--- config.mk ---
export PLATFORM = asap7
export DESIGN_NAME = cook_sequencer
export DESIGN_NICKNAME = d
export VERILOG_FILES = /design/src/rtl/cook_sequencer.sv
export SDC_FILE = /design/constraint.sdc
export NUM_CORES = 1
export LEC_CHECK = 0
export ABC_AREA = 1
export ABC_CLOCK_PERIOD_IN_PS = 209
export BUFFER_PORTS_ARGS = -buffer_cell BUFx2_ASAP7_75t_R
export CAP_MARGIN = 15
export CORE_MARGIN = 2
export CORE_UTILIZATION = 40
export CORNER = BC
export CTS_CLUSTER_SIZE = 8
export DETAILED_ROUTE_END_ITERATION = 8
export GPL_TIMING_DRIVEN = 1
export RECOVER_POWER = 100
export SLEW_MARGIN = 30
export SYNTH_ARGS = -nofsm -noshare
export SYNTH_HDL_FRONTEND = slang
export SYNTH_SLANG_ARGS = --single-unit
--- constraint.sdc ---
# times in ps, capacitances in fF
create_clock -name clk -period 209 [get_ports clk]
set_input_delay 20.9 -clock clk [delete_from_list [all_inputs] [get_ports clk]]
set_output_delay 20.9 -clock clk [all_outputs]
set_load 2 [all_outputs]
--- src/rtl/cook_sequencer.sv ---
// Microwave cook sequencer: keypad digit forwarding, cook/pause/done control, power-level duty cycling.
// Latency: all outputs registered one cycle after the triggering input, except mag_on which also drops combinationally with the door.
// Backpressure: none; inputs are single-cycle strobes/levels and are acted on the cycle they are sampled.
module cook_sequencer #(
  parameter int unsigned BEEP_TICKS = 3,
  parameter int unsigned WINDOW     = 10
) (
  input  logic       clk,
  input  logic       clear,
  input  logic       start,
  input  logic       stop,
  input  logic       door_closed,
  input  logic       key_valid,
  input  logic [3:0] key_digit,
  input  logic [3:0] power_level,
  input  logic       tick_1hz,
  input  logic       timer_zero,
  output logic [3:0] digit_out,
  output logic       digit_load,
  output logic       count_en,
  output logic       timer_clr,
  output logic       mag_on,
  output logic       beep,
  output logic [1:0] state
);

  // Window counter and power level share a width able to hold WINDOW itself.
  localparam int unsigned WW = (WINDOW > 1) ? $clog2(WINDOW + 1) : 1;
  localparam int unsigned BW = (BEEP_TICKS > 1) ? $clog2(BEEP_TICKS + 1) : 1;

  typedef enum logic [1:0] {
    S_IDLE  = 2'b00,
    S_COOK  = 2'b01,
    S_PAUSE = 2'b10,
    S_DONE  = 2'b11
  } state_t;

  state_t          state_q, state_d;
  logic [WW-1:0]   win_q, win_d;
  logic [WW-1:0]   pl_q, pl_d;
  logic [BW-1:0]   beep_cnt_q, beep_cnt_d;
  logic            mag_req_q, mag_req_d;
  logic            count_en_q, count_en_d;
  logic            beep_q, beep_d;
  logic [3:0]      digit_out_q, digit_out_d;
  logic            digit_load_q, digit_load_d;
  logic            timer_clr_q, timer_clr_d;

  logic            start_req;
  logic [WW-1:0]   pl_sat;
  logic [WW-1:0]   win_next;

  // Start together with stop is treated as stop everywhere, so start only counts alone.
  assign start_req = start && !stop;

  // Power level clamped into 1..WINDOW; zero or out-of-range means full power.
  always_comb begin
    pl_sat = WW'(power_level);
    if (power_level == 4'd0 || 32'(power_level) > WINDOW) begin
      pl_sat = WW'(WINDOW);
    end
  end

  // Duty window position after one tick, wrapping at the end of the window.
  always_comb begin
    win_next = win_q + WW'(1);
    if (win_q == WW'(WINDOW - 1)) begin
      win_next = '0;
    end
  end

  // Next-state and next-output decode.
  always_comb begin
    state_d      = state_q;
    win_d        = win_q;
    pl_d         = pl_q;
    beep_cnt_d   = beep_cnt_q;
    digit_out_d  = digit_out_q;
    digit_load_d = 1'b0;
    timer_clr_d  = 1'b0;

    case (state_q)
      S_IDLE: begin
        if (key_valid && key_digit <= 4'd9) begin
          digit_load_d = 1'b1;
          digit_out_d  = key_digit;
        end
        if (start_req && door_closed && !timer_zero) begin
          state_d = S_COOK;
          pl_d    = pl_sat;
          win_d   = '0;
        end
      end
      S_COOK: begin
        if (tick_1hz) begin
          win_d = win_next;
        end
        if (timer_zero) begin
          state_d    = S_DONE;
          beep_cnt_d = '0;
        end else if (stop || !door_closed) begin
          state_d = S_PAUSE;
        end
      end
      S_PAUSE: begin
        // Window position is frozen here so a resume continues mid-window.
        if (stop) begin
          state_d     = S_IDLE;
          timer_clr_d = 1'b1;
        end else if (start_req && door_closed) begin
          state_d = S_COOK;
        end
      end
      S_DONE: begin
        if (stop) begin
          state_d    = S_IDLE;
          beep_cnt_d = '0;
        end else if (tick_1hz) begin
          if (beep_cnt_q == BW'(BEEP_TICKS - 1)) begin
            state_d    = S_IDLE;
            beep_cnt_d = '0;
          end else begin
            beep_cnt_d = beep_cnt_q + BW'(1);
          end
        end
      end
      default: state_d = S_IDLE;
    endcase

    mag_req_d  = (state_d == S_COOK) && (win_d < pl_d);
    count_en_d = (state_d == S_COOK);
    beep_d     = (state_d == S_DONE);
  end

  // State and output registers; clear also pulses timer_clr to wipe the timer.
  always_ff @(posedge clk) begin
    if (clear) begin
      state_q      <= S_IDLE;
      win_q        <= '0;
      pl_q         <= '0;
      beep_cnt_q   <= '0;
      mag_req_q    <= 1'b0;
      count_en_q   <= 1'b0;
      beep_q       <= 1'b0;
      digit_out_q  <= 4'd0;
      digit_load_q <= 1'b0;
      timer_clr_q  <= 1'b1;
    end else begin
      state_q      <= state_d;
      win_q        <= win_d;
      pl_q         <= pl_d;
      beep_cnt_q   <= beep_cnt_d;
      mag_req_q    <= mag_req_d;
      count_en_q   <= count_en_d;
      beep_q       <= beep_d;
      digit_out_q  <= digit_out_d;
      digit_load_q <= digit_load_d;
      timer_clr_q  <= timer_clr_d;
    end
  end

  // Door interlock acts on the magnetron without waiting for a clock edge.
  assign mag_on     = mag_req_q & door_closed;
  assign state      = state_q;
  assign count_en   = count_en_q;
  assign beep       = beep_q;
  assign digit_out  = digit_out_q;
  assign digit_load = digit_load_q;
  assign timer_clr  = timer_clr_q;

endmodule

After elaboration in Yosys (flattened, before gate mapping)
Cells that the tools add are included.
- add/subtract/negate cells: 2
- magnitude comparators: 3
- eq/ne operators: 9
- multiplexer cells: 24
- bitwise gates (word level): 2
- reduce and logical (&&, ||, !) cells: 16
- operator list (cell ; count):
    two-way mux 2 bit ; 12
    two-way mux 4 bit ; 6
    == test 2 bit, second input constant ; 4
    one-hot mux 2 bit (4 select lines) ; 1
    one-hot mux 4 bit (2 select lines) ; 1
    logical AND 1 bit ; 5
    adder 4 x 1 -> 4 bit, second input constant ; 1
    == test 2 x 1 -> 1 bit, second input constant ; 2
    == test 4 bit, second input constant ; 1
    greater-than comparator 4 bit, second input constant ; 1
    less-or-equal comparator 4 bit, second input constant ; 1
    zero test 4 bit ; 1
    less-than comparator 4 bit ; 1
    one-hot mux 2 bit (2 select lines) ; 1
    zero test 1 bit ; 3
    two-way mux 1 bit ; 3
    != test 3 bit, second input constant ; 1
    AND reduction 3 bit ; 1
    adder 2 x 1 -> 2 bit, second input constant ; 1
    zero test 2 bit ; 1
    logical OR 1 bit ; 2
    != test 2 bit, second input constant ; 1
    AND reduction 2 bit ; 1
    nonzero test 2 bit ; 1
    other kinds (3) ; 3
- register bits after elaboration: 21
- input port bits: 16
- output and inout port bits: 11
- logic and storage cells: 66

Depth between registers and ports, before layout
Gate-level depths: netlist (run 1).
- depth in word-level cells: 8
- mapped depth: 12
- depth with buffers taken out: 12

Worst setup path after synthesis (run 1)
OpenSTA, ideal clock, no wires.
- kind: register to register
- start point: register state_q[1] (netlist: state[1])
- end point: register mag_req_q
- library setup time: 15.3 ps
- arrival: 174.6 ps
- data required time: 193.7 ps
- path slack: 19.0 ps
- cell stages (with the launch flop): 10
- path buffers: 0
- clock period less this slack: 190.0 ps
- cells stage by stage: DFFHQNx1 > AND2x4 > INVx2 > NOR2x2 > NAND2x1 > NAND2x1 > XOR2x1 > NAND2x1 > NOR2x1 > NOR2x1
- cells in the longest elaborated chain, start to end: 6
- elaborated cells on any way between the ends: 18
- classes of those cells: order compare: 1; eq/ne: 4; mux: 11; reduce/logical: 2
- RTL lines (element ; line ; source):
    start: declaration ; 38 ; state_t state_q, state_d;
    start signal: assignment ; 149 ; state_q <= state_d;
    branches (longest 5 deep; another with less-than comparator 4 bit) ; -- ;
    logical AND 1 bit * ; 130 ; mag_req_d = (state_d == S_COOK) && (win_d < pl_d);
    end signal: assignment ; 153 ; mag_req_q <= mag_req_d;
    end: declaration ; 42 ; logic mag_req_q, mag_req_d;
Mark *: on every way between the ends.
A chain may end at the register's enable or synchronous reset.

Worst setup path after layout (run 1)
Ends and elaborated chain as after synthesis.

==> results.cfg, run 1 <==
[placement]
pre_cts_ws_ps = 10.12
place_congestion = 0.5314
dp_hpwl_um = 300.3
io_buffers = 26
placed_area_sq_um = 22.76
place_inst = 247

[yosys]
yosysWarnings = 1
synth.area.top_cells = DFFHQNx1 (31%), NAND2x1 (12%), NOR2x1 (10%), OAI21x1 (7.7%), INVx1 (7.1%)
avgSynthCellArea_sq_um = 0.1128
synth.top_cell.area_share_pct = 31.20
seq_area_frac_synth_pct = 31.20
ys_ff_latch = 21
ys_types = 22
syn_inst = 174
synth_area_sq_um = 19.63
yosysTopAreaCell = DFFHQNx1
synth_fp_nets = 190

[setup_path]
timing.critical_path.required_ps = 246
worst_r2r_endpoint = mag_req_q
cp_max_fo = 5
critPathLaunch = state[1]
cpMostUsedCell = NAND2x1
worstPathArrival_ps = 233
max_stage_delay_ps = 57
crit_path_end_kind = register
r2r_cells = 11
rrSetupSlack_ps = 13
rr_startpoint = state[1]
critPathTopFamily = simple AND/OR/NAND/NOR gates
startpoint_type = register
critPathBufInv = 3
crit_type = register to register
cp_cell_sequence = AND2x4, INVx2, NOR2x2, INVx1, NAND2x1, NOR2x1, INVx2, NAND2x1, NOR2x2, NAND2x1, NOR2x1
cp_slowest_cell = DFFHQNx1

[final_layout]
fin_nets = 218
final_cell_mix = INVx1 (34), NAND2x1 (29), BUFx2 (29)
insertedDiodeCount = 0
drive_gt1_share_pct = 28.86
final_common_cell = INVx1
area_delta_synth_final_pct = 18.87
final_cell_count_no_fill = 251
nFillCells = 275
stdcell_area_sq_um = 23.33

[clocking]
cts_resized = 0
cts_tree = done
clock_path_buffers = 2
cts_setup_buffers = 0
cts.clk_slew.worst_paths_ps = 28
cts_hold_buf = 0
h-tree-depth = 1
numCtsBuffers = 3
cts_num_sinks = 21
clkLatencyLatePin_ps = 36
clockRootBuffer = BUFx2

[route]
route.m3.wl_um = 170
via_count = 1304
dr_wl_m4_um = 30
dr.pass1.iters = 2
ant_nets = 0
drt_wl_total_um = 344
wl_m2_um = 127
routed_via_density = 5.195
avgRoutedWirePerCell_um = 1.371
drc_errors = 0
first_iter_violations = 22

[power_and_ir_drop]
pwr-share-comb_pct = 16.3
netSwitchingPower_uw = 90.09
ir_worst_vdd_mv = 3.081
leakage_uw = 0.01446
switching_share_pct = 25.45
clockPowerShare_pct = 38.5
power_frac_seq_pct = 45.2
p_int_uw = 263.9
power_density_mw_per_mm2 = 15170

[run]
cap_viol_max_count = 0

[global_routing]
grt_overflow_total = 0
grt_first_pass_wirelength_um = 593
grt_pass1_vias = 1319
m3_usage_pct = 7.542
grt_max_degree = 14
grtUsageTotal_pct = 3.778
m2_usage_pct = 6.933
grt_use_m4_pct = 2.592
busiest_layer = M3

[timing]
rsz0062_at_grt = no
hold_viol = 0
fmax_ghz = 5.098
skew_ps = 3.301
setup_tns_ps = 0
slew_violations = 0
maxSlewHeadroom_pct = 82.18
period_share_pct = 93.85
setup_violations = 0
worstMarginPinSlew_ps = 57.01
final.setup.worst_slack_ps = 12.85
final.min_clock_period_ps = 196.1

[hold_path]
min_from = clear
worstHoldPathType = input port to register
hold_depth = 2
hold_path_end = win_q[1]

[floorplanning]
core-area_sq_um = 46.66
die-area_sq_um = 121.1
die_h_um = 11.00
die-width_um = 11.00
row_count = 25
start_util_pct = 42.06
io_pins = 27

[outcome]
status = finished clean
[area by class of cell]
class                           count  area, sq um  area share, %
Inverter                           39        1.823          7.813
Tap cell                           50        1.458          6.250
Clock buffer                        4       0.6561          2.813
Timing Repair Buffer               26        1.895          8.125
Sequential cell                    21        6.124          26.25
Multi-Input combinational cell    111        11.37          48.75
[synth_stat cells (all sizes together)]
cell type,n
INV,39
NAND2,30
NOR2,27
DFFHQN,21
OAI21,13
AO21,9
AND2,7
OA211,6
AND3,5
AOI21,4
NAND3,4
BUF,3
OA21,3
XOR2,2
OR4,1
[kinds of logic (layout without fill, tap and decap cells)]
group	after synthesis	in the layout	synth area share, %
flops	21	21	31.20
xor+xnor	2	2	1.709
simple gates	74	74	37.30
buf+inv	42	69	10.55
compound gates	35	35	19.24
[metal layers]
metal / share of wire [%] / vias up
M1: - / 582
M5: 4.7 / 0
M7: 0 / -
M2: 37 / 668
M6: 0 / 0
M4: 8.7 / 15
M3: 49 / 39
[registers in the layout, indices dropped and copies added, names as in the netlist]
name        count
win_q           4
pl_q            4
state           2
digit_out       4
beep_cnt_q      2
timer_clr       1
digit_load      1
count_en        1
mag_req_q       1
beep            1
[worst max-delay path by stage]
stage | cells after the start | slack (ps) | end
global placement | 10 | 13 | mag_req_q
CTS | 9 | 11 | mag_req_q
global route | 10 | 3 | mag_req_q
floorplan | 9 | 19 | mag_req_q
finish | 11 | 13 | mag_req_q
detailed placement | 9 | 10 | mag_req_q
[through the flow]
stage / util, % / hold WS, ps / power [uW]
final: 50.00 / 1.219 / 354.0
after detailed placement: 48.78 / 42.08 / 224.8
after global placement: 48.78 / 42.27 / 224.3
after CTS: 50.19 / 0.7339 / 356.8
after global routing: 50.00 / 1.057 / 363.4
after floorplan: - / 23.89 / 208.0
[power groups by stage]
stage                     clock network [uW]  logic, uW  registers [uW]
after floorplan                            0       42.3             166
after global placement                     0       58.5             166
after detailed placement                   0       58.9             166
after CTS                                138       59.1             160
after global routing                     142       61.3             160
final                                    136       57.9             160
No activity file was read; power rests on OpenSTA's default activity.
==> inputs of run 2 (changes only) <==
--- a/config.mk
+++ b/config.mk
@@ -15,6 +15,7 @@
 export CTS_CLUSTER_SIZE = 8
 export DETAILED_ROUTE_END_ITERATION = 8
 export GPL_TIMING_DRIVEN = 1
+export PLACE_DENSITY = 0.73
 export RECOVER_POWER = 100
 export SLEW_MARGIN = 30
 export SYNTH_ARGS = -nofsm -noshare
==> results.cfg, run 2 (synthesis results as in run 1) <==
[power_and_ir_drop]
power_density_mw_per_mm2 = 12570
ir_worst_vdd_mv = 2.545
leakage_uw = 0.01411

[timing]
slew_violations = 0
final.min_clock_period_ps = 193.8
skew_ps = 2.189
rsz0062_at_grt = no
worstMarginPinSlew_ps = 66.07
setup_violations = 0
fmax_ghz = 5.161
maxSlewHeadroom_pct = 79.35
hold_viol = 0
period_share_pct = 92.72
setup_tns_ps = 0

[hold_path]
hold_depth = 2
worstHoldPathType = input port to register
min_from = clear
hold_path_end = win_q[0]

[placement]
dp_hpwl_um = 279.5
place_congestion = 0.5419
io_buffers = 26
placed_area_sq_um = 22.76

[floorplanning]
start_util_pct = 42.06
core-area_sq_um = 46.66
row_count = 25
io_pins = 27
die_h_um = 11.00
die-area_sq_um = 121.1
die-width_um = 11.00

[final_layout]
area_delta_synth_final_pct = 17.23
final_core_util_pct = 49.31
insertedDiodeCount = 0
final_cell_mix = INVx1 (35), BUFx2 (30), NAND2x1 (28)
fin_nets = 218
drive_gt1_share_pct = 28.86
final_common_cell = INVx1
stdcell_area_sq_um = 23.01

[route]
drt_wl_total_um = 329
ant_nets = 0
route.m3.wl_um = 137
first_iter_violations = 12
dr_wl_m4_um = 32
routed_via_density = 5.179
dr.pass1.iters = 2
drc_errors = 0
wl_m2_um = 141
avgRoutedWirePerCell_um = 1.311
via_count = 1300

[run]
cap_viol_max_count = 0

[setup_path]
rrSetupSlack_ps = 15
cp_slowest_cell = DFFHQNx1
crit_type = register to register
max_stage_delay_ps = 57
rr_startpoint = state[1]
critPathBufInv = 2
timing.critical_path.required_ps = 236
r2r_cells = 9
cp_max_fo = 5
worstPathArrival_ps = 221
cpMostUsedCell = NOR2x1
worst_r2r_endpoint = mag_req_q
cp_cell_sequence = AND2x4, INVx2, NOR2x2, INVx1, OAI21x1, XOR2x2, NAND2x1, NOR2x1, NOR2x1
crit_path_end_kind = register
startpoint_type = register
critPathTopFamily = simple AND/OR/NAND/NOR gates

[outcome]
status = finished clean

[global_routing]
grtUsageTotal_pct = 3.572
grt_pass1_vias = 1290
grt_overflow_total = 0
grt_first_pass_wirelength_um = 568
grt_max_degree = 13

[clocking]
numCtsBuffers = 3
clkLatencyLatePin_ps = 34
cts_tree = done
clockRootBuffer = BUFx2
cts_resized = 0
cts.clk_slew.worst_paths_ps = 26
cts_setup_buffers = 0
clock_path_buffers = 2
cts_num_sinks = 21
h-tree-depth = 1
cts_hold_buf = 0
[run 2: metrics by stage]
stage | instances | setup slack, ps | power [uW] | hold WS (ps)
3_5_place_dp | 247 | 11.31 | 224.4 | 42.34
2_1_floorplan | 174 | 19.05 | 208.0 | 23.89
3_3_place_gp | 247 | 13.77 | 224.4 | 42.66
5_1_grt | 251 | 5.037 | 299.5 | 1.851
4_1_cts | 251 | 12.33 | 292.7 | 2.068
6_report | 251 | 15.22 | 289.1 | 2.634
[run 2: cell type report]
cell class	count	area, sq um
fillers	265	23.65
clock buffers	4	0.2916
inverters	39	1.808
repair buffers	26	1.895
multi-input cells	111	11.43
flip-flops and latches	21	6.124
well taps	50	1.458
[run 2: worst max-delay path by stage]
stage | slack, ps | end | depth (start not counted) | startpoint
6_report | 15 | mag_req_q | 9 | state[1]
3_5_place_dp | 11 | mag_req_q | 9 | state[1]
2_1_floorplan | 19 | mag_req_q | 9 | state[1]
5_1_grt | 5 | mag_req_q | 11 | state[1]
3_3_place_gp | 14 | mag_req_q | 9 | state[1]
4_1_cts | 12 | mag_req_q | 9 | state[1]
[run 2: power breakdown]
part	total (uW)	internal [uW]	switching, uW
sequential	160	157	2.64
clock	71.5	25.7	45.8
combinational	57.9	23.5	34.4
[run 2: metal layers]
metal	track usage (%)	part of all wire, %
M7	0	0
M6	0	0
M5	1.619	5.2
M4	1.936	9.7
M3	6.264	42
M2	7.739	43
==> inputs of run 3 (changes only) <==
--- a/config.mk
+++ b/config.mk
@@ -5,7 +5,6 @@
 export SDC_FILE = /design/constraint.sdc
 export NUM_CORES = 1
 export LEC_CHECK = 0
-export ABC_AREA = 1
 export ABC_CLOCK_PERIOD_IN_PS = 209
 export BUFFER_PORTS_ARGS = -buffer_cell BUFx2_ASAP7_75t_R
 export CAP_MARGIN = 15
==> results.cfg, run 3 <==
[setup_path]
crit_cells = 7
cp_max_fo = 4
r2r_cells = 7
cp_cell_sequence = AND2x2, AND5x2, OA211x2, AO21x1, MAJx2, NOR2x1, OA21x2
rrSetupSlack_ps = 4
max_stage_delay_ps = 55
critPathLaunch = state[1]
worst_r2r_endpoint = mag_req_q
rr_startpoint = state[1]
critPathTopFamily = compound AO/OA/AOI/OAI gates
cp_slowest_cell = DFFHQNx2
crit_type = register to register
critical_path.endpoint = mag_req_q
worstPathArrival_ps = 236
crit_path_end_kind = register
critPathBufInv = 0
startpoint_type = register
timing.critical_path.required_ps = 240

[placement]
place_congestion = 0.5244
io_buffers = 26
place_inst = 230
dp_hpwl_um = 315.9

[route]
ant_nets = 0
first_iter_violations = 11
routed_via_density = 6.030
dr.pass1.iters = 2
drt_wl_total_um = 381
avgRoutedWirePerCell_um = 1.628
drc_errors = 0
via_count = 1411

[timing]
maxSlewHeadroom_pct = 82.82
worstMarginPinSlew_ps = 54.97
setup_tns_ps = 0
period_share_pct = 98.21
hold_viol = 0
slew_violations = 0
skew_ps = 2.548
final.min_clock_period_ps = 205.3
setup_violations = 0
fmax_ghz = 4.872
rsz0062_at_grt = no

[yosys]
ys_types = 34
synth_fp_nets = 162
avgSynthCellArea_sq_um = 0.1208
ys.flop_type = DFFHQNx1
synth.top_cell.area_share_pct = 34.71
synth.area.top_cells = DFFHQNx1 (35%), OA211x2 (8.6%), INVx1 (6.4%), NAND2x1 (5.5%), NOR2x1 (5.5%)
synth_area_sq_um = 17.64
yosysTopAreaCell = DFFHQNx1
ys_ff_latch = 21
synth.top_cells.by_count = INVx1 (26), DFFHQNx1 (21), OA211x2 (13), NAND2x1 (11), NOR2x1 (11)
syn_inst = 146
seq_area_frac_synth_pct = 34.71
yosysWarnings = 1
synth-async-reset-ratio_pct = 0
post-synth-top-count-cell = INVx1

[run]
cap_viol_max_count = 0

[final_layout]
final_cell_count_no_fill = 234
final_cell_mix = BUFx2 (34), INVx1 (26), DFFHQNx1 (19)
fin_nets = 203
insertedDiodeCount = 0
final_common_cell = BUFx2
area_delta_synth_final_pct = 26.86
drive_gt1_share_pct = 48.92

[floorplanning]
row_count = 24
die-area_sq_um = 113.2
die_h_um = 10.64
die-width_um = 10.64
core-area_sq_um = 42.69
start_util_pct = 41.33
io_pins = 27

[global_routing]
grt_first_pass_wirelength_um = 600
grt_overflow_total = 0
grt_max_degree = 13
grt_pass1_vias = 1348
grtUsageTotal_pct = 4.112

[clocking]
cts_hold_buf = 0
cts_tree = done
cts_num_sinks = 21
clkLatencyLatePin_ps = 36
clock_path_buffers = 2
cts.clk_slew.worst_paths_ps = 28
h-tree-depth = 1
numCtsBuffers = 3
clockRootBuffer = BUFx2

[power_and_ir_drop]
leakage_uw = 0.01522
power_density_mw_per_mm2 = 14220
ir_worst_vdd_mv = 2.868

[outcome]
status = finished clean

[hold_path]
worstHoldPathType = input port to register
## run 3: cell types whose count changed after synthesis, moves of 3 or more
cell | before | now
OA211x2 | 6 | 13
NOR2x1 | 23 | 11
AND3x1 | 5 | 1
OAI21x1 | 13 | 1
NOR2x2 | 4 | 0
NAND2x1 | 28 | 11
OA21x2 | 3 | 7
INVx1 | 32 | 26
OR3x1 | 0 | 4
NAND3x1 | 3 | 0
AND4x1 | 0 | 3
INVx2 | 6 | 1
## run 3: per-layer routing
| layer | share of wire, % | GRT usage [%] | up-vias | wire (um) |
|---|---|---|---|---|
| M7 | 0 | 0 | - | 0 |
| M6 | 0 | 0 | 0 | 0 |
| M5 | 3.9 | 1.622 | 0 | 15 |
| M4 | 12 | 2.364 | 14 | 46 |
| M3 | 49 | 8.388 | 82 | 187 |
| M2 | 35 | 7.624 | 740 | 132 |
| M1 | - | - | 575 | - |
## run 3: cell families (layout without fill, tap and decap cells)
family                     count (synthesis)  after routing  share of synthesized area (%)
buffers and inverters                     32             72                          9.752
adders and majority gates                  2              2                          1.488
DFF                                       21             21                          34.71
xor gates and xnor gates                   2              2                          1.818
AOI/OAI and AO/OA                         37             37                          23.97
and+or+nand+nor                           52             52                          28.26
## run 3: final cells by class
class	instances	area, sq um
clock buffer	4	0.4520
timing repair buffer	41	3.251
fill	226	20.31
multi-input combinational	93	9.929
inverter	27	1.196
sequential	21	6.153
tap	48	1.400
## run 3: repair_timing
item	CTS	global route
setup endpoints to repair	1	2
pin swaps	0	7
resized for setup	1	2
gates cloned	0	0
setup buffers	0	0
## run 3: per-stage QoR
stage	total power, uW	area [sq um]	utilization (%)	setup WS (ps)	hold slack (ps)
2_1_floorplan	201.3	17.66	-	1.053	31.98
4_1_cts	319.3	22.32	52.29	1.604	3.054
5_1_grt	325.3	22.38	52.42	0.08654	2.974
3_3_place_gp	221.3	21.86	51.20	-2.489	43.51
6_report	318.3	22.38	52.42	3.742	2.843
3_5_place_dp	222.3	21.86	51.20	-3.866	44.23
## run 3: power breakdown
part	leakage [uW]	switching, uW	internal [uW]
sequential	0.00352	3.44	157
combinational	0.0113	28.4	27.1
clock	0.000359	50.1	52.0
total	0.0152	82.0	236
## run 3: worst min-delay path by stage
stage,depth (start not counted),start,endpoint
2_1_floorplan,1,key_digit[0],digit_out[0]
3_3_place_gp,2,key_digit[0],digit_out[0]
3_5_place_dp,2,key_digit[0],digit_out[0]
4_1_cts,2,key_digit[0],digit_out[0]
5_1_grt,2,key_digit[0],digit_out[0]
6_report,2,key_digit[0],digit_out[0]
